==> src/rtl/int_ctrl_pkg.sv <==
// Shared types and sizing for the interrupt controller.
package int_ctrl_pkg;
  localparam int INT_VEC_W = 3;
  localparam int MAX_IRQ   = 8;

  typedef enum logic [1:0] {
    IDLE = 2'd0,
    REQ  = 2'd1,
    SVC  = 2'd2
  } state_t;
endpackage

==> src/rtl/int_ctrl_prio_enc8.sv <==
// Eight-input priority encoder; the lowest set index wins.
module prio_enc8
  import int_ctrl_pkg::*;
(
  input  logic [MAX_IRQ-1:0]   req,
  output logic [INT_VEC_W-1:0] idx,
  output logic                 vld
);
  always_comb begin
    idx = '0;
    vld = 1'b0;
    // Walk downward so the lowest set index is the last one written.
    for (int i = MAX_IRQ - 1; i >= 0; i--) begin
      if (req[i]) begin
        idx = INT_VEC_W'(i);
        vld = 1'b1;
      end
    end
  end
endmodule

==> src/rtl/int_ctrl.sv <==
// Edge-triggered prioritised interrupt controller with mask, pending and in-service registers.
// Build option INT_CTRL_NEST_EN lets a higher-priority line interrupt a handler in service.
//
// state | meaning
// IDLE  | nothing in service, waiting for an eligible pending line
// REQ   | int_req raised with int_vec frozen, waiting for int_clear
// SVC   | at least one line in service, waiting for iret_op
module int_ctrl
  import int_ctrl_pkg::*;
#(
  parameter int NUM_IRQ = 8
) (
  input  logic                 clk,
  input  logic                 rst_n,
  input  logic [NUM_IRQ-1:0]   irq,
  input  logic                 int_clear,
  input  logic                 iret_op,
  input  logic                 mask_wr,
  input  logic [NUM_IRQ-1:0]   mask_data,
  output logic                 int_req,
  output logic [INT_VEC_W-1:0] int_vec,
  output logic [NUM_IRQ-1:0]   pending,
  output logic [NUM_IRQ-1:0]   in_service
);
  localparam logic [NUM_IRQ-1:0] ONE_HOT0 = {{(NUM_IRQ-1){1'b0}}, 1'b1};

  state_t               state;
  logic [NUM_IRQ-1:0]   irq_d;
  logic [NUM_IRQ-1:0]   mask;
  logic                 primed;
  logic [NUM_IRQ-1:0]   irq_edge;
  logic [NUM_IRQ-1:0]   eligible;
  logic [NUM_IRQ-1:0]   ack_set;
  logic [NUM_IRQ-1:0]   eoi_clr;
  logic [NUM_IRQ-1:0]   isv_next;
  logic [MAX_IRQ-1:0]   elig8;
  logic [MAX_IRQ-1:0]   isv8;
  logic [INT_VEC_W-1:0] win_idx;
  logic [INT_VEC_W-1:0] isv_idx;
  logic                 win_vld;
  logic                 isv_vld;
  logic                 nest_req;

  // The first clock after reset only loads irq_d, so lines held high through reset raise nothing.
  assign irq_edge = primed ? (irq & ~irq_d) : '0;
  assign eligible = pending & ~mask;
  assign elig8    = MAX_IRQ'(eligible);
  assign isv8     = MAX_IRQ'(in_service);

  prio_enc8 u_win (
    .req (elig8),
    .idx (win_idx),
    .vld (win_vld)
  );

  prio_enc8 u_isv (
    .req (isv8),
    .idx (isv_idx),
    .vld (isv_vld)
  );

  // EOI retires the lowest bit that was in service before this cycle's acknowledge.
  always_comb begin
    ack_set = '0;
    eoi_clr = '0;
    if (state == REQ && int_clear) ack_set = ONE_HOT0 << int_vec;
    if (iret_op && isv_vld) eoi_clr = ONE_HOT0 << isv_idx;
    isv_next = (in_service | ack_set) & ~eoi_clr;
  end

`ifdef INT_CTRL_NEST_EN
  assign nest_req = win_vld && isv_vld && (win_idx < isv_idx);
`else
  assign nest_req = 1'b0;
`endif

  always_ff @(posedge clk or negedge rst_n) begin
    if (!rst_n) begin
      irq_d      <= '0;
      primed     <= 1'b0;
      mask       <= '0;
      pending    <= '0;
      in_service <= '0;
    end else begin
      irq_d      <= irq;
      primed     <= 1'b1;
      if (mask_wr) mask <= mask_data;
      pending    <= (pending & ~ack_set) | irq_edge;
      in_service <= isv_next;
    end
  end

  always_ff @(posedge clk or negedge rst_n) begin
    if (!rst_n) begin
      state   <= IDLE;
      int_req <= 1'b0;
      int_vec <= '0;
    end else begin
      case (state)
        IDLE: begin
          if (win_vld) begin
            state   <= REQ;
            int_req <= 1'b1;
            int_vec <= win_idx;
          end
        end
        REQ: begin
          if (int_clear) begin
            int_req <= 1'b0;
            state   <= (isv_next != '0) ? SVC : IDLE;
          end
        end
        SVC: begin
          if (isv_next == '0) begin
            state <= IDLE;
          end else if (!iret_op && nest_req) begin
            state   <= REQ;
            int_req <= 1'b1;
            int_vec <= win_idx;
          end
        end
        default: begin
          state   <= IDLE;
          int_req <= 1'b0;
        end
      endcase
    end
  end
endmodule

==> config.mk <==
export PLATFORM = ihp-sg13g2
export DESIGN_NAME = int_ctrl
export DESIGN_NICKNAME = d
export VERILOG_FILES = /design/src/rtl/int_ctrl_pkg.sv /design/src/rtl/int_ctrl_prio_enc8.sv /design/src/rtl/int_ctrl.sv
export SDC_FILE = /design/constraint.sdc
export NUM_CORES = 1
export LEC_CHECK = 0
export ABC_AREA = 1
export BUFFER_PORTS_ARGS = -buffer_cell sg13g2_buf_2
export CORE_MARGIN = 25
export CORE_UTILIZATION = 43
export CTS_BUF_LIST = sg13g2_buf_4
export CTS_CLUSTER_SIZE = 6
export DETAILED_ROUTE_END_ITERATION = 8
export PLACE_DENSITY = 0.73
export SLEW_MARGIN = 20
export SYNTH_ARGS = -nofsm -noshare
export SYNTH_HDL_FRONTEND = slang
export SYNTH_HIERARCHICAL = 1
export SYNTH_SLANG_ARGS = --single-unit
==> constraint.sdc <==
create_clock -name clk -period 2.6 [get_ports clk]
set_input_delay 0.52 -clock clk [delete_from_list [all_inputs] [get_ports clk]]
set_output_delay 0.52 -clock clk [all_outputs]
set_load 0.03 [all_outputs]
==> ihp-sg13g2_excerpts/config.mk <==
# Excerpt of ihp-sg13g2/config.mk
# The design's config.mk overrides what is set with ?=.
export DONT_USE_CELLS += \
sg13g2_lgcp_1 \
sg13g2_sighold \
sg13g2_slgcp_1 \
sg13g2_dfrbp_2
export IO_PLACER_V ?= Metal2
export IO_PLACER_H ?= Metal3
export MIN_ROUTING_LAYER    ?= Metal2
export MAX_ROUTING_LAYER    ?= Metal5
==> ihp-sg13g2_excerpts/tech.lef <==
# Excerpt of ihp-sg13g2/lef/sg13g2_tech.lef
LAYER Metal1
  TYPE ROUTING ;
  DIRECTION HORIZONTAL ;
  PITCH 0.42 ;
  WIDTH 0.16 ;
END Metal1
LAYER Metal2
  TYPE ROUTING ;
  DIRECTION VERTICAL ;
  PITCH 0.48 ;
  WIDTH 0.20 ;
END Metal2
LAYER Metal3
  TYPE ROUTING ;
  DIRECTION HORIZONTAL ;
  PITCH 0.42 ;
  WIDTH 0.20 ;
END Metal3
LAYER Metal4
  TYPE ROUTING ;
  DIRECTION VERTICAL ;
  PITCH 0.48 ;
  WIDTH 0.20 ;
END Metal4
LAYER Metal5
  TYPE ROUTING ;
  DIRECTION HORIZONTAL ;
  PITCH 0.42 ;
  WIDTH 0.20 ;
END Metal5
# Excerpt of ihp-sg13g2/lef/sg13g2_stdcell.lef
SITE CoreSite
  CLASS CORE ;
  SIZE 0.48 BY 3.78 ;
END CoreSite
==> ihp-sg13g2_excerpts/setRC.tcl <==
# Excerpt of ihp-sg13g2/setRC.tcl
# kohm/um and pF/um, for estimates until the routed wires are extracted.
set_layer_rc -layer Metal2 -resistance 2.53519E-03 -capacitance 1.69121E-04
set_layer_rc -layer Metal3 -resistance 1.54329E-03 -capacitance 1.82832E-04
set_layer_rc -layer Metal4 -resistance 6.31424E-04 -capacitance 1.66454E-04
set_layer_rc -layer Metal5 -resistance 6.84051E-04 -capacitance 8.57431E-05
set_wire_rc -signal -resistance 2.07259E-03 -capacitance 1.73072E-04
set_wire_rc -clock -resistance 2.48603E-03 -capacitance 1.44812E-04
==> ihp-sg13g2_excerpts/cells.lib <==
/* Excerpt of the cell library that the flow read, with its values unchanged. It holds, for a
   selection of cell families, the type with the most instances after synthesis of run 1. It also
   covers part of the worst setup path after synthesis of run 1. Delay tables are given for some
   arcs of that path, cut to the rows and columns near its slews and loads. Further tables are
   examples, with their first few index points only. Everything else is left out. */
/* ihp-sg13g2/lib/sg13g2_stdcell_typ_1p20V_25C.lib */
library (sg13g2_stdcell_typ_1p20V_25C) {
  delay_model : table_lookup;
  capacitive_load_unit (1,pf);
  leakage_power_unit : "1pW";
  time_unit : "1ns";
  voltage_unit : "1V";
  nom_temperature : 25;
  nom_voltage : 1.2;
  operating_conditions (sg13g2_stdcell_typ_1p20V_25C) {
    process : 1;
    temperature : 25;
    voltage : 1.2;
  }
  power_lut_template (POWER_7x7ds1) {
    variable_1 : input_transition_time;
    variable_2 : total_output_net_capacitance;
  }
  lu_table_template (TIMING_DELAY_7x7ds1) {
    variable_1 : input_net_transition;
    variable_2 : total_output_net_capacitance;
  }
  power_lut_template (passive_POWER_7x1ds1) {
    variable_1 : input_transition_time;
  }
  cell (sg13g2_a21oi_2) {
    area : 14.5152;
    pin (Y) {
      direction : "output";
      function : "!((A1*A2)+B1)";
      max_capacitance : 0.6;
      timing () {
        related_pin : "A2";
        timing_sense : negative_unate;
        timing_type : combinational;
        cell_rise (TIMING_DELAY_7x7ds1) {
          index_1 ("0.0186, 0.0966");
          index_2 ("0.001, 0.0468");
          values ( \
            "0.0509954, 0.185723", \
            "0.0785486, 0.218856" \
          );
        }
      }
    }
    pin (A1) {
      direction : "input";
      capacitance : 0.00581304;
    }
    pin (A2) {
      direction : "input";
      capacitance : 0.00608028;
    }
    pin (B1) {
      direction : "input";
      capacitance : 0.00564011;
    }
  }
  cell (sg13g2_dfrbpq_1) {
    area : 48.9888;
    cell_leakage_power : 510.516;
    pin (Q) {
      direction : "output";
      function : "IQ";
      max_capacitance : 0.3;
    }
    pin (CLK) {
      direction : "input";
      capacitance : 0.00276968;
      internal_power () {
        rise_power (passive_POWER_7x1ds1) {
          index_1 ("0.0186, 0.0966");
          values ( \
            "0.0110468, 0.0106605" \
          );
        }
      }
    }
    pin (D) {
      direction : "input";
      capacitance : 0.00141962;
    }
    pin (RESET_B) {
      direction : "input";
      capacitance : 0.00508666;
    }
    ff (IQ,IQN) {
      clear : "RESET_B'";
      clocked_on : "CLK";
      next_state : "D";
    }
  }
  cell (sg13g2_inv_1) {
    area : 5.4432;
    cell_leakage_power : 63.0032;
    pin (Y) {
      direction : "output";
      function : "!(A)";
      max_capacitance : 0.3;
    }
    pin (A) {
      direction : "input";
      capacitance : 0.00286745;
    }
  }
  cell (sg13g2_nand2_1) {
    area : 7.2576;
    cell_leakage_power : 81.2456;
    pin (Y) {
      direction : "output";
      function : "!(A*B)";
      max_capacitance : 0.3;
      timing () {
        related_pin : "A";
        timing_sense : negative_unate;
        timing_type : combinational;
        cell_fall (TIMING_DELAY_7x7ds1) {
          index_1 ("0.0186, 0.0966");
          index_2 ("0.001, 0.0234");
          values ( \
            "0.0301493, 0.124142", \
            "0.0529312, 0.165599" \
          );
        }
      }
      internal_power () {
        related_pin : "B";
        rise_power (POWER_7x7ds1) {
          index_1 ("0.0186, 0.0966");
          index_2 ("0.001, 0.0234, 0.039");
          values ( \
            "0.00191815, 0.00206323, 0.00203896", \
            "0.00176814, 0.00192937, 0.00193448" \
          );
        }
      }
    }
    pin (A) {
      direction : "input";
      capacitance : 0.00288593;
    }
    pin (B) {
      direction : "input";
      capacitance : 0.00297812;
    }
  }
  cell (sg13g2_nand2b_2) {
    area : 14.5152;
    pin (Y) {
      direction : "output";
      function : "!(!A_N*B)";
      max_capacitance : 0.6;
      timing () {
        related_pin : "B";
        timing_sense : negative_unate;
        timing_type : combinational;
        cell_rise (TIMING_DELAY_7x7ds1) {
          index_1 ("0.0186, 0.0966, 0.174");
          index_2 ("0.001, 0.0468");
          values ( \
            "0.0202435, 0.0865096", \
            "0.0386663, 0.129232", \
            "0.0476274, 0.162803" \
          );
        }
      }
    }
    pin (A_N) {
      direction : "input";
      capacitance : 0.00219968;
    }
    pin (B) {
      direction : "input";
      capacitance : 0.00561566;
    }
  }
  cell (sg13g2_nand3_1) {
    area : 9.072;
    pin (Y) {
      direction : "output";
      function : "!(A*B*C)";
      max_capacitance : 0.3;
      timing () {
        related_pin : "B";
        timing_sense : negative_unate;
        timing_type : combinational;
        cell_fall (TIMING_DELAY_7x7ds1) {
          index_1 ("0.0186, 0.0966, 0.174");
          index_2 ("0.001, 0.0234");
          values ( \
            "0.0533148, 0.188643", \
            "0.0793009, 0.223065", \
            "0.0964369, 0.254611" \
          );
        }
      }
    }
    pin (A) {
      direction : "input";
      capacitance : 0.00287977;
    }
    pin (B) {
      direction : "input";
      capacitance : 0.00300949;
    }
    pin (C) {
      direction : "input";
      capacitance : 0.00297917;
    }
  }
  cell (sg13g2_nor2_2) {
    area : 10.8864;
    pin (Y) {
      direction : "output";
      function : "!(A+B)";
      max_capacitance : 0.3;
      timing () {
        related_pin : "B";
        timing_sense : negative_unate;
        timing_type : combinational;
        cell_rise (TIMING_DELAY_7x7ds1) {
          index_1 ("0.0966, 0.174");
          index_2 ("0.001, 0.0234, 0.039");
          values ( \
            "0.0515849, 0.133242, 0.179925", \
            "0.062146, 0.161613, 0.212425" \
          );
        }
      }
    }
    pin (A) {
      direction : "input";
      capacitance : 0.00580332;
    }
    pin (B) {
      direction : "input";
      capacitance : 0.00560432;
    }
  }
}
-- Use of the excerpt's cells after synthesis of run 1
- instances and area (library cell ; count ; area (sq um)):
    nand2_1 ; 44 ; 319.3
    dfrbpq_1 ; 39 ; 1910.6
    inv_1 ; 27 ; 147.0
    nand2b_2 ; 7 ; 101.6
    nor2_2 ; 5 ; 54.4
    a21oi_2 ; 3 ; 43.5
    nand3_1 ; 2 ; 18.1
    other types (14) ; 82 ; 851.0
    total ; 209 ; 3445.5

-- Worst setup path after synthesis of run 1, arc by arc
No wires, ideal clock.
- kind: input port to flip-flop
- input arrival: 0.5200 ns
- arc by arc (library cell ; timing arc ; transitions ; input slew (ns) ; load capacitance (pF) ; cell delay (ns)):
    nand3_1 ; B to Y ; rise to fall ; 0.0000 ; 0.0137 ; 0.1229
    nor2_2 ; B to Y ; fall to rise ; 0.1356 ; 0.0088 ; 0.0884
    nand2_1 ; A to Y ; rise to fall ; 0.0734 ; 0.0084 ; 0.0814
    nand2b_2 ; B to Y ; fall to rise ; 0.0675 ; 0.0029 ; 0.0352
    nand2_1 ; A to Y ; rise to fall ; 0.0306 ; 0.0083 ; 0.0653
    nand2_2 ; A to Y ; fall to rise ; 0.0604 ; 0.0058 ; 0.0386
    nor2_2 ; A to Y ; rise to fall ; 0.0334 ; 0.0060 ; 0.0352
    a21oi_2 ; A2 to Y ; fall to rise ; 0.0233 ; 0.0014 ; 0.0539
- arrival time: 1.0408 ns
- data required time: 2.4782 ns
- slack: 1.4374 ns

==> flow_summary.yaml, run 1 <==
finish:
  finalNetCount: 284
  layout.area.seq_um2: 1910
  filler_cell_count: 438
  antenna_cells: 0
  final_area_um2: 3970
  multiInputGateArea_um2: 1340
  syn_to_final_growth_pct: 15.1
  drive_gt1_frac: 0.332
detailed_routing:
  drt_iter0_markers: 88
  drc: 0
  drt_first_pass_iters: 4
  detailroute.wirelength.metal3_um: 2910
  vias: 1407
  routedLengthmetal2_um: 3330
  avgRoutedWirePerCell_um: 24.1
  wl_um: 6320
  routed-wl-metal4_um: 84
  final_antenna_net_count: 0
  viasPerCell: 5.37
timing:
  relative_slew_slack: 0.882
  fin_crit_sh: 0.444
  setup_total_negative_slack_ns: 0
  final_period_minus_worst_setup_slack_ns: 1.15
  setup_viol: 0
  slew_viol_final: 0
  worst-slew-pin-transition_ns: 0.295
  drv_fanout: 0
  grt_setup_unrepaired: "no"
  worst_clock_skew_ns: 0.00421
  finalHoldViolCount: 0
  fmax_mhz: 867
floorplanning:
  tapcell.inserted: 0
  fp-row-count: 23
  core_um2: 7720
  io_pins: 41
  die_height_um: 140
  start_util: 0.446
  die_area_um2: 19500
  chipWidth_um: 140
clock_tree:
  cts_sinks: 39
  htreeDepth: 3
  cts_resized: 0
  hold_buffers: 0
  clk-insertion-delay-late_ns: 0.22
  cts.path.max_buffers: 2
  clock_tree.root_cell: "buf_4"
  cts-buffers-inserted: 9
  tritoncts_clock_tree: "done"
  post_cts_setup_buffer_count: 0
  clk_pin_slew_ns: 0.04
synth:
  yosys_register_bits: 39
  synth.distinct_cells: 21
  synth.yosys.seq_area_share: 0.555
  synth_top_area_share: 0.555
  synthDominantAreaCellType: "dfrbpq_1"
  syn_area_um2: 3450
  syn-instance-count: 209
  synth_area_per_cell_um2: 16.5
  synth.net_count: 230
  ys_top_cells_by_area: "dfrbpq_1 (55%), nand2_1 (9.3%), nand2_2 (5.1%), inv_1 (4.3%), mux2_1 (4.2%)"
  yosys_warnings: 5
critical_path:
  critPathLaunchType: "flip-flop"
  worstPathRequired_ns: 2.71
  timing.critical_path.fanout_max: 5
  slowest_stage: "dfrbpq_1"
  critical_path_class: "flip-flop to flip-flop"
  crit_arrival_ns: 1.26
  worst_r2r_path_depth: 12
  max_stage_delay_ns: 0.24
  cell_by_cell_listing_of_the_critical_path: "nand2_2 -> nand2_2 -> nand2_2 -> nand2_2 -> nand2_2 -> a21oi_2 -> nor2b_1 -> nand2_1 -> nand2_1 -> nand2_1 -> nor2_1 -> a21oi_2"
  timing.critical_path.mode_cell: "nand2_2"
  setup.worst_path.end_class: "flip-flop"
global_routing:
  first_global_vias: 1528
  grt_antenna_before_repair: 0
  largest_net_degree_at_the_start_of_global_routing: 9
  grtUsageTotal: 0.0464
  overflow: 0
  grt_pass1_wl_um: 9640
pwr:
  worst_supply_voltage_drop_on_vdd_uv: 3850
  p_leak_nw: 258
  p_per_area_nw_per_um2: 536
place:
  postPlaceCellArea_um2: 3830
  numPortBuffers: 40
  dp_hpwl_um: 5230
  gp_routability_congestion: 0.493
flow_run:
  max_cap_viols: 0
run_status:
  outcome: "finished clean"
hold_path:
  worstHoldPathCells: 1
  hold_class: "flip-flop to flip-flop"
## synthesized netlist by cell type, drive strengths merged
| cell type | count |
|---|---|
| nor4 | 2 |
| dfrbpq | 39 |
| nand3 | 2 |
| tiehi | 1 |
| o21ai | 11 |
| a21oi | 10 |
| nand4 | 1 |
| nor2b | 16 |
| nand2 | 60 |
| buf | 2 |
| mux2 | 8 |
| inv | 30 |
| nand2b | 10 |
| nor2 | 17 |
## per-stage QoR
step / hold slack [ns] / std cells / utilization / total power, mW / worst slack [ns]
finish: 0.259 / 262 / 0.514 / 2.13 / 1.45
global route: 0.273 / 262 / 0.514 / 2.26 / 1.32
CTS: 0.260 / 262 / 0.514 / 2.14 / 1.43
detailed placement: 0.249 / 252 / 0.496 / 1.89 / 1.24
global placement: 0.247 / 252 / 0.496 / 1.88 / 1.23
floorplan: 0.245 / 209 / - / 1.65 / 1.44
## worst max-delay path: cells and delay by family, from the launching register on
kind            cells  cell delay (ns)
compound gates      2             0.15
simple gates       10             0.65
flops               1             0.24
## path summary, 6_finish.rpt
| check | from | to | slack (ns) |
|---|---|---|---|
| setup / recovery | in_service[7]$_DFF_PN0_ | state[1]$_DFFE_PN0P_ | 1.45 |
| hold / removal | irq_d[2]$_DFF_PN0_ | pending[2]$_DFF_PN0_ | 0.26 |
| setup reg to reg | in_service[7]$_DFF_PN0_ | state[1]$_DFFE_PN0P_ | 1.45 |
| hold reg to reg | irq_d[2]$_DFF_PN0_ | pending[2]$_DFF_PN0_ | 0.26 |
| max in group asynchronous | rst_n | mask[7]$_DFFE_PN0P_ | 1.51 |
| min in group asynchronous | rst_n | irq_d[1]$_DFF_PN0_ | 0.53 |
## power by group
group | switching (mW) | internal (mW) | total (mW)
Sequential | 0.100 | 1.02 | 1.12
Clock | 0.128 | 0.128 | 0.256
Combinational | 0.450 | 0.297 | 0.747
Total | 0.679 | 1.45 | 2.13
## logic make-up after synthesis
family,count (synthesis),synth area share
buf+inv,32,0.0542
mux,8,0.0421
flops,39,0.555
compound gates,21,0.0600
simple gates,108,0.287
other cells,1,0.00211
## flip-flops by register name, summed over array words and instances (netlist names)
name and flops:
in_service 8, int_req 1, int_vec 3, irq_d 8
mask 8, pending 8, primed 1, state 2
## area by class of cell
| type | instances | share of cell area |
|---|---|---|
| clock buffer | 9 | 0.0329 |
| tie | 1 | 0.00183 |
| sequential | 39 | 0.482 |
| clock inverter | 1 | 0.00137 |
| inverter | 30 | 0.0435 |
| timing repair buffer | 45 | 0.101 |
| multi-input combinational | 137 | 0.338 |
## cells in the final DEF (no fill, tap or decap), drive strengths merged
cell type	netlist	routed
dfrbpq	39	39
nand2	60	60
nor2b	16	16
nor4	2	2
nand4	1	1
buf	2	54
mux2	8	8
inv	30	31
nand2b	10	10
nor2	17	17
tiehi	1	1
o21ai	11	11
nand3	2	2
a21oi	10	10
## metal layers
metal / vias up / GRT usage / share of wire
Metal4: 0 / 0 / 0.013
Metal2: 605 / 0.108 / 0.53
Metal1: 785 / - / -
Metal3: 17 / 0.0805 / 0.46
Metal5: - / 0 / 0
No activity file was read; power rests on OpenSTA's default activity.
==> run 2, diff against run 1 <==
--- a/config.mk
+++ b/config.mk
@@ -12,7 +12,7 @@
 export CTS_BUF_LIST = sg13g2_buf_4
 export CTS_CLUSTER_SIZE = 6
 export DETAILED_ROUTE_END_ITERATION = 8
-export PLACE_DENSITY = 0.73
+export PLACE_DENSITY = 0.75
 export SLEW_MARGIN = 20
 export SYNTH_ARGS = -nofsm -noshare
 export SYNTH_HDL_FRONTEND = slang
==> constraint.sdc (replaced) <==
create_clock -name clk -period 1 [get_ports clk]
set_input_delay 0.2 -clock clk [delete_from_list [all_inputs] [get_ports clk]]
set_output_delay 0.2 -clock clk [all_outputs]
set_load 0.03 [all_outputs]
==> flow_summary.yaml, run 2 (synthesis gave the netlist of run 1 again) <==
finish:
  drive_gt1_frac: 0.442
  finalNetCount: 335
  filler_cell_count: 431
  antenna_cells: 0
  layout.cells.most_common: "buf_1"
  layout.area.seq_um2: 1930
  syn_to_final_growth_pct: 31.4
  layout.cells.most_common_list: "buf_1 (51), buf_2 (45), nand2_2 (33), inv_1 (31), nand2_1 (27)"
  multiInputGateArea_um2: 1460
  final_area_um2: 4530
  final_design_utilization: 0.586
pwr:
  net-switching-power_mw: 2.05
  power.internal_mw: 4.20
  power_frac_clock: 0.115
  power.total_mw: 6.25
  power.switching_fraction: 0.328
  share_of_power_burned_in_registers: 0.467
  p_leak_nw: 226
  p_per_area_nw_per_um2: 1380
  worst_supply_voltage_drop_on_vdd_uv: 16000
  combPwrFrac: 0.418
global_routing:
  metal4_usage: 0.000702
  globalRoutemetal2Util: 0.119
  grt_pass1_wl_um: 10200
  largest_net_degree_at_the_start_of_global_routing: 9
  grt_antenna_before_repair: 0
  first_global_vias: 1664
  busiest_layer: "Metal2"
  overflow: 0
  grt.metal3_usage: 0.0731
  grtUsageTotal: 0.0470
floorplanning:
  io_pins: 41
  fp-row-count: 23
  die_area_um2: 19500
  chipWidth_um: 140
  core_um2: 7720
  start_util: 0.446
  tapcell.inserted: 0
  die_height_um: 140
place:
  dp_hpwl_um: 5230
  gp_routability_congestion: 0.508
  numPortBuffers: 40
  postPlaceCellArea_um2: 4150
critical_path:
  worst_r2r_path_depth: 11
  cpLargestDelayFamily: "simple AND/OR/NAND/NOR gates"
  worstPathRequired_ns: 1.11
  crit_arrival_ns: 1.23
  critical_path_class: "flip-flop to flip-flop"
  slowest_stage: "dfrbpq_2"
  cell_by_cell_listing_of_the_critical_path: "buf_1 -> o21ai_1 -> a21oi_1 -> buf_2 -> buf_1 -> nor2b_2 -> nand2_2 -> nand2_2 -> nand2_2 -> nor2_2 -> a21oi_2"
  rrSetupSlack_ns: -0.12
  setup.worst_path.end_class: "flip-flop"
  ff_to_ff_end: "state[1]$_DFFE_PN0P_"
  critPathLaunchType: "flip-flop"
  timing.critical_path.mode_cell: "nand2_2"
  timing.critical_path.fanout_max: 3
  max_stage_delay_ns: 0.20
  regToRegStartpoint: "in_service[6]$_DFF_PN0_"
  critPathBufInv: 3
clock_tree:
  clock_tree.root_cell: "buf_4"
  hold_buffers: 0
  clk_pin_slew_ns: 0.05
  cts.path.max_buffers: 2
  htreeDepth: 3
  tritoncts_clock_tree: "done"
  clk-insertion-delay-late_ns: 0.22
  cts-buffers-inserted: 9
  cts_sinks: 39
detailed_routing:
  drt_iter0_markers: 53
  final_antenna_net_count: 0
  vias: 1591
  drc: 0
  wl_um: 6800
  avgRoutedWirePerCell_um: 21.3
  viasPerCell: 4.99
  drt_first_pass_iters: 4
timing:
  post-route-worst-setup-slack_ns: -0.122
  fin_crit_sh: 1.12
  worst_clock_skew_ns: 0.00628
  slew_viol_final: 0
  finalHoldViolCount: 0
  drv_fanout: 0
  final_period_minus_worst_setup_slack_ns: 1.12
  fmax_mhz: 891
  setup_total_negative_slack_ns: -0.273
  relative_slew_slack: 0.906
  worst-slew-pin-transition_ns: 0.235
  setup_viol: 6
  grt_setup_unrepaired: "yes"
flow_run:
  max_cap_viols: 0
hold_path:
  hold_class: "primary input to flip-flop"
  hold_path_end: "irq_d[7]$_DFF_PN0_"
  hold_start: "irq[7]"
  worstHoldPathCells: 1
run_status:
  outcome: "finished, violations left"
  violations: "setup timing"
run 2: per-stage QoR:
step                      hold slack [ns]  setup slack, ns  cells
after floorplan                     0.232          -0.0500    209
after global placement              0.246          -0.0772    290
after detailed placement            0.250           -0.110    290
after CTS                          0.0600          -0.0925    310
after global routing               0.0423           -0.218    319
final                              0.0679           -0.122    319
run 2: final cells by class:
type	count	share of cell area
Tie cell	1	0.00160
Clock buffer	9	0.0289
Multi-Input combinational cell	137	0.323
Timing Repair Buffer	96	0.172
Sequential cell	39	0.427
Clock inverter	7	0.00842
Inverter	30	0.0393
run 2: worst max path at each step:
stage                       startpoint                    to  slack, ns  cells past startpoint
2_1_floorplan  in_service[6]$_DFF_PN0_  state[1]$_DFFE_PN0P_      -0.05                     13
4_1_cts        in_service[6]$_DFF_PN0_  state[1]$_DFFE_PN0P_      -0.09                     11
6_report       in_service[6]$_DFF_PN0_  state[1]$_DFFE_PN0P_      -0.12                     11
5_1_grt        in_service[6]$_DFF_PN0_  state[1]$_DFFE_PN0P_      -0.22                     13
3_5_place_dp   in_service[6]$_DFF_PN0_  state[1]$_DFFE_PN0P_      -0.11                     13
3_3_place_gp   in_service[6]$_DFF_PN0_  state[1]$_DFFE_PN0P_      -0.08                     14
run 2: what timing repair did:
| action | CTS | global route |
|---|---|---|
| pin swaps | 8 | 8 |
| setup endpoints to repair | 8 | 18 |
| resized for setup | 12 | 26 |
| setup buffers | 4 | 11 |
run 2: metal layers:
layer / wire [um] / up-vias
Metal3: 2730 / 17
Metal2: 3980 / 678
Metal4: 89 / 0
Metal1: - / 896
Metal5: 0 / -
run 2: power groups by stage:
stage	logic (mW)	registers, mW	clock network, mW
3_3_place_gp	2.24	2.92	0
2_1_floorplan	1.16	3.22	0
6_report	2.61	2.92	0.718
5_1_grt	2.86	2.96	0.785
4_1_cts	2.42	2.91	0.733
3_5_place_dp	2.28	2.93	0
==> run 3, diff against run 2 <==
--- a/config.mk
+++ b/config.mk
@@ -7,12 +7,14 @@
 export LEC_CHECK = 0
 export ABC_AREA = 1
 export BUFFER_PORTS_ARGS = -buffer_cell sg13g2_buf_2
+export CELL_PAD_IN_SITES_DETAIL_PLACEMENT = 1
+export CELL_PAD_IN_SITES_GLOBAL_PLACEMENT = 1
 export CORE_MARGIN = 25
-export CORE_UTILIZATION = 43
-export CTS_BUF_LIST = sg13g2_buf_4
+export CORE_UTILIZATION = 39
+export CTS_BUF_LIST = sg13g2_buf_8 sg13g2_buf_16
 export CTS_CLUSTER_SIZE = 6
 export DETAILED_ROUTE_END_ITERATION = 8
-export PLACE_DENSITY = 0.75
+export PLACE_DENSITY = 0.84
 export SLEW_MARGIN = 20
 export SYNTH_ARGS = -nofsm -noshare
 export SYNTH_HDL_FRONTEND = slang
==> flow_summary.yaml, run 3 (synthesis gave the netlist of run 1 again) <==
run_status:
  outcome: "finished, violations left"
  violations: "setup timing"
timing:
  setup_total_negative_slack_ns: -0.488
  final_period_minus_worst_setup_slack_ns: 1.11
  fmax_mhz: 900
  post-route-worst-setup-slack_ns: -0.111
  setup_viol: 9
  drv_fanout: 0
  slew_viol_final: 0
  fin_crit_sh: 1.11
  finalHoldViolCount: 0
  worst-slew-pin-transition_ns: 0.179
  relative_slew_slack: 0.928
  grt_setup_unrepaired: "yes"
  worst_clock_skew_ns: 0.00588
  fin_hold_ws_ns: 0.124
pwr:
  power_frac_clock: 0.165
  combPwrFrac: 0.406
  share_of_power_burned_in_registers: 0.429
  net-switching-power_mw: 2.24
  p_per_area_nw_per_um2: 1460
  power.switching_fraction: 0.328
  p_leak_nw: 232
  worst_supply_voltage_drop_on_vdd_uv: 10600
  power.internal_mw: 4.59
clock_tree:
  clk-insertion-delay-late_ns: 0.17
  cts.path.max_buffers: 2
  htreeDepth: 3
  tritoncts_clock_tree: "done"
  cts_sinks: 39
  hold_buffers: 0
  clock_tree.root_cell: "buf_8"
  clk_pin_slew_ns: 0.03
  cts-buffers-inserted: 9
finish:
  final_design_utilization: 0.554
  layout.cells.most_common_list: "buf_2 (49), buf_1 (46), nand2_2 (36), inv_1 (31), dfrbpq_1 (25)"
  finalNetCount: 336
  layout.cells.most_common: "buf_2"
  final_area_um2: 4680
  drive_gt1_frac: 0.481
  syn_to_final_growth_pct: 35.9
  filler_cell_count: 585
  antenna_cells: 0
critical_path:
  cpLargestDelayFamily: "simple AND/OR/NAND/NOR gates"
  crit_arrival_ns: 1.17
  slowest_stage: "dfrbpq_2"
  cell_by_cell_listing_of_the_critical_path: "inv_2 -> nand2_2 -> nand2_2 -> nand2_2 -> nand2_2 -> nand2_2 -> a21oi_2 -> nor2b_2 -> nand2_2 -> nand2_2 -> nand2_2 -> nor2_2 -> a21oi_2"
  timing.critical_path.fanout_max: 4
  setup.worst_path.end_class: "flip-flop"
  max_stage_delay_ns: 0.19
  worstPathRequired_ns: 1.06
  critPathBufInv: 1
  critPathLaunchType: "flip-flop"
  critical_path_class: "flip-flop to flip-flop"
  timing.critical_path.mode_cell: "nand2_2"
floorplanning:
  tapcell.inserted: 0
  core_um2: 8450
  fp-row-count: 24
  chipWidth_um: 144
  start_util: 0.408
  die_height_um: 144
  die_area_um2: 20700
  io_pins: 41
detailed_routing:
  drt_iter0_markers: 58
  final_antenna_net_count: 0
  detailroute.wirelength.metal3_um: 3290
  wl_um: 8170
  drc: 0
  vias: 1643
  drt_first_pass_iters: 4
  routedLengthmetal2_um: 4700
  routed-wl-metal4_um: 185
  viasPerCell: 5.13
  avgRoutedWirePerCell_um: 25.5
hold_path:
  hold_class: "primary input to flip-flop"
global_routing:
  grt_antenna_before_repair: 0
  grt_pass1_wl_um: 11600
  first_global_vias: 1803
  largest_net_degree_at_the_start_of_global_routing: 9
  grtUsageTotal: 0.0530
  overflow: 0
place:
  postPlaceCellArea_um2: 4180
  dpl_worst_slack_ns: -0.154
  dp_hpwl_um: 6110
  numPortBuffers: 40
  gp_routability_congestion: 0.481
flow_run:
  max_cap_viols: 0
## run 3: cell types whose count changed in the layout (fill, tap and decap cells not counted), moves of 3 or more
cell / before / now
buf_8: 0 / 11
buf_4: 9 / 0
buf_1: 51 / 46
buf_2: 45 / 49
nand2_2: 33 / 36
nand2_1: 27 / 24
## run 3: power by group through the flow
| stage | Sequential (mW) | Combinational (mW) | Clock, mW |
|---|---|---|---|
| 3_5_place_dp | 2.94 | 2.40 | 0 |
| 6_report | 2.93 | 2.77 | 1.13 |
| 4_1_cts | 2.91 | 2.59 | 1.14 |
| 3_3_place_gp | 2.92 | 2.31 | 0 |
| 5_1_grt | 2.97 | 3.03 | 1.22 |
| 2_1_floorplan | 3.22 | 1.16 | 0 |
## run 3: cell type report
cell class              instances  area, um2  area share
tie cells                       1       7.26     0.00155
repair buffers                 97        826       0.176
flip-flops and latches         39       1940       0.413
clock buffers                   9        212      0.0453
clock inverters                 7       38.1     0.00814
inverters                      30        178      0.0380
multi-input cells             137       1490       0.317
## run 3: worst paths after layout
path                                         start                       to  slack (ns)  cells past startpoint
min reg2reg                     irq_d[0]$_DFF_PN0_     pending[0]$_DFF_PN0_        0.26                      1
max                        in_service[6]$_DFF_PN0_     state[1]$_DFFE_PN0P_       -0.11                     13
max reg2reg                in_service[6]$_DFF_PN0_     state[1]$_DFFE_PN0P_       -0.11                     13
max in group asynchronous                    rst_n  in_service[3]$_DFF_PN0_        0.41                      3
min                                         irq[0]       irq_d[0]$_DFF_PN0_        0.12                      1
min in group asynchronous                    rst_n       irq_d[7]$_DFF_PN0_        0.30                      1
## run 3: what timing repair did
action / CTS / global route
endpoints found under the setup margin: 9 / 18
gates resized for setup: 17 / 28
pin swaps: 8 / 8
setup buffers: 7 / 8
gates cloned: 0 / 0
## run 3: per-layer routing
metal / part of all wire / up-vias / GRT usage
Metal2: 0.58 / 725 / 0.134
Metal3: 0.40 / 24 / 0.0834
Metal4: 0.023 / 0 / 0.000916
Metal1: - / 894 / -
Metal5: 0 / - / 0
## run 3: per-stage QoR
step | power, mW | cells
final | 6.83 | 320
after global routing | 7.23 | 320
after CTS | 6.63 | 312
after detailed placement | 5.33 | 290
after global placement | 5.23 | 290
after floorplan | 4.38 | 209
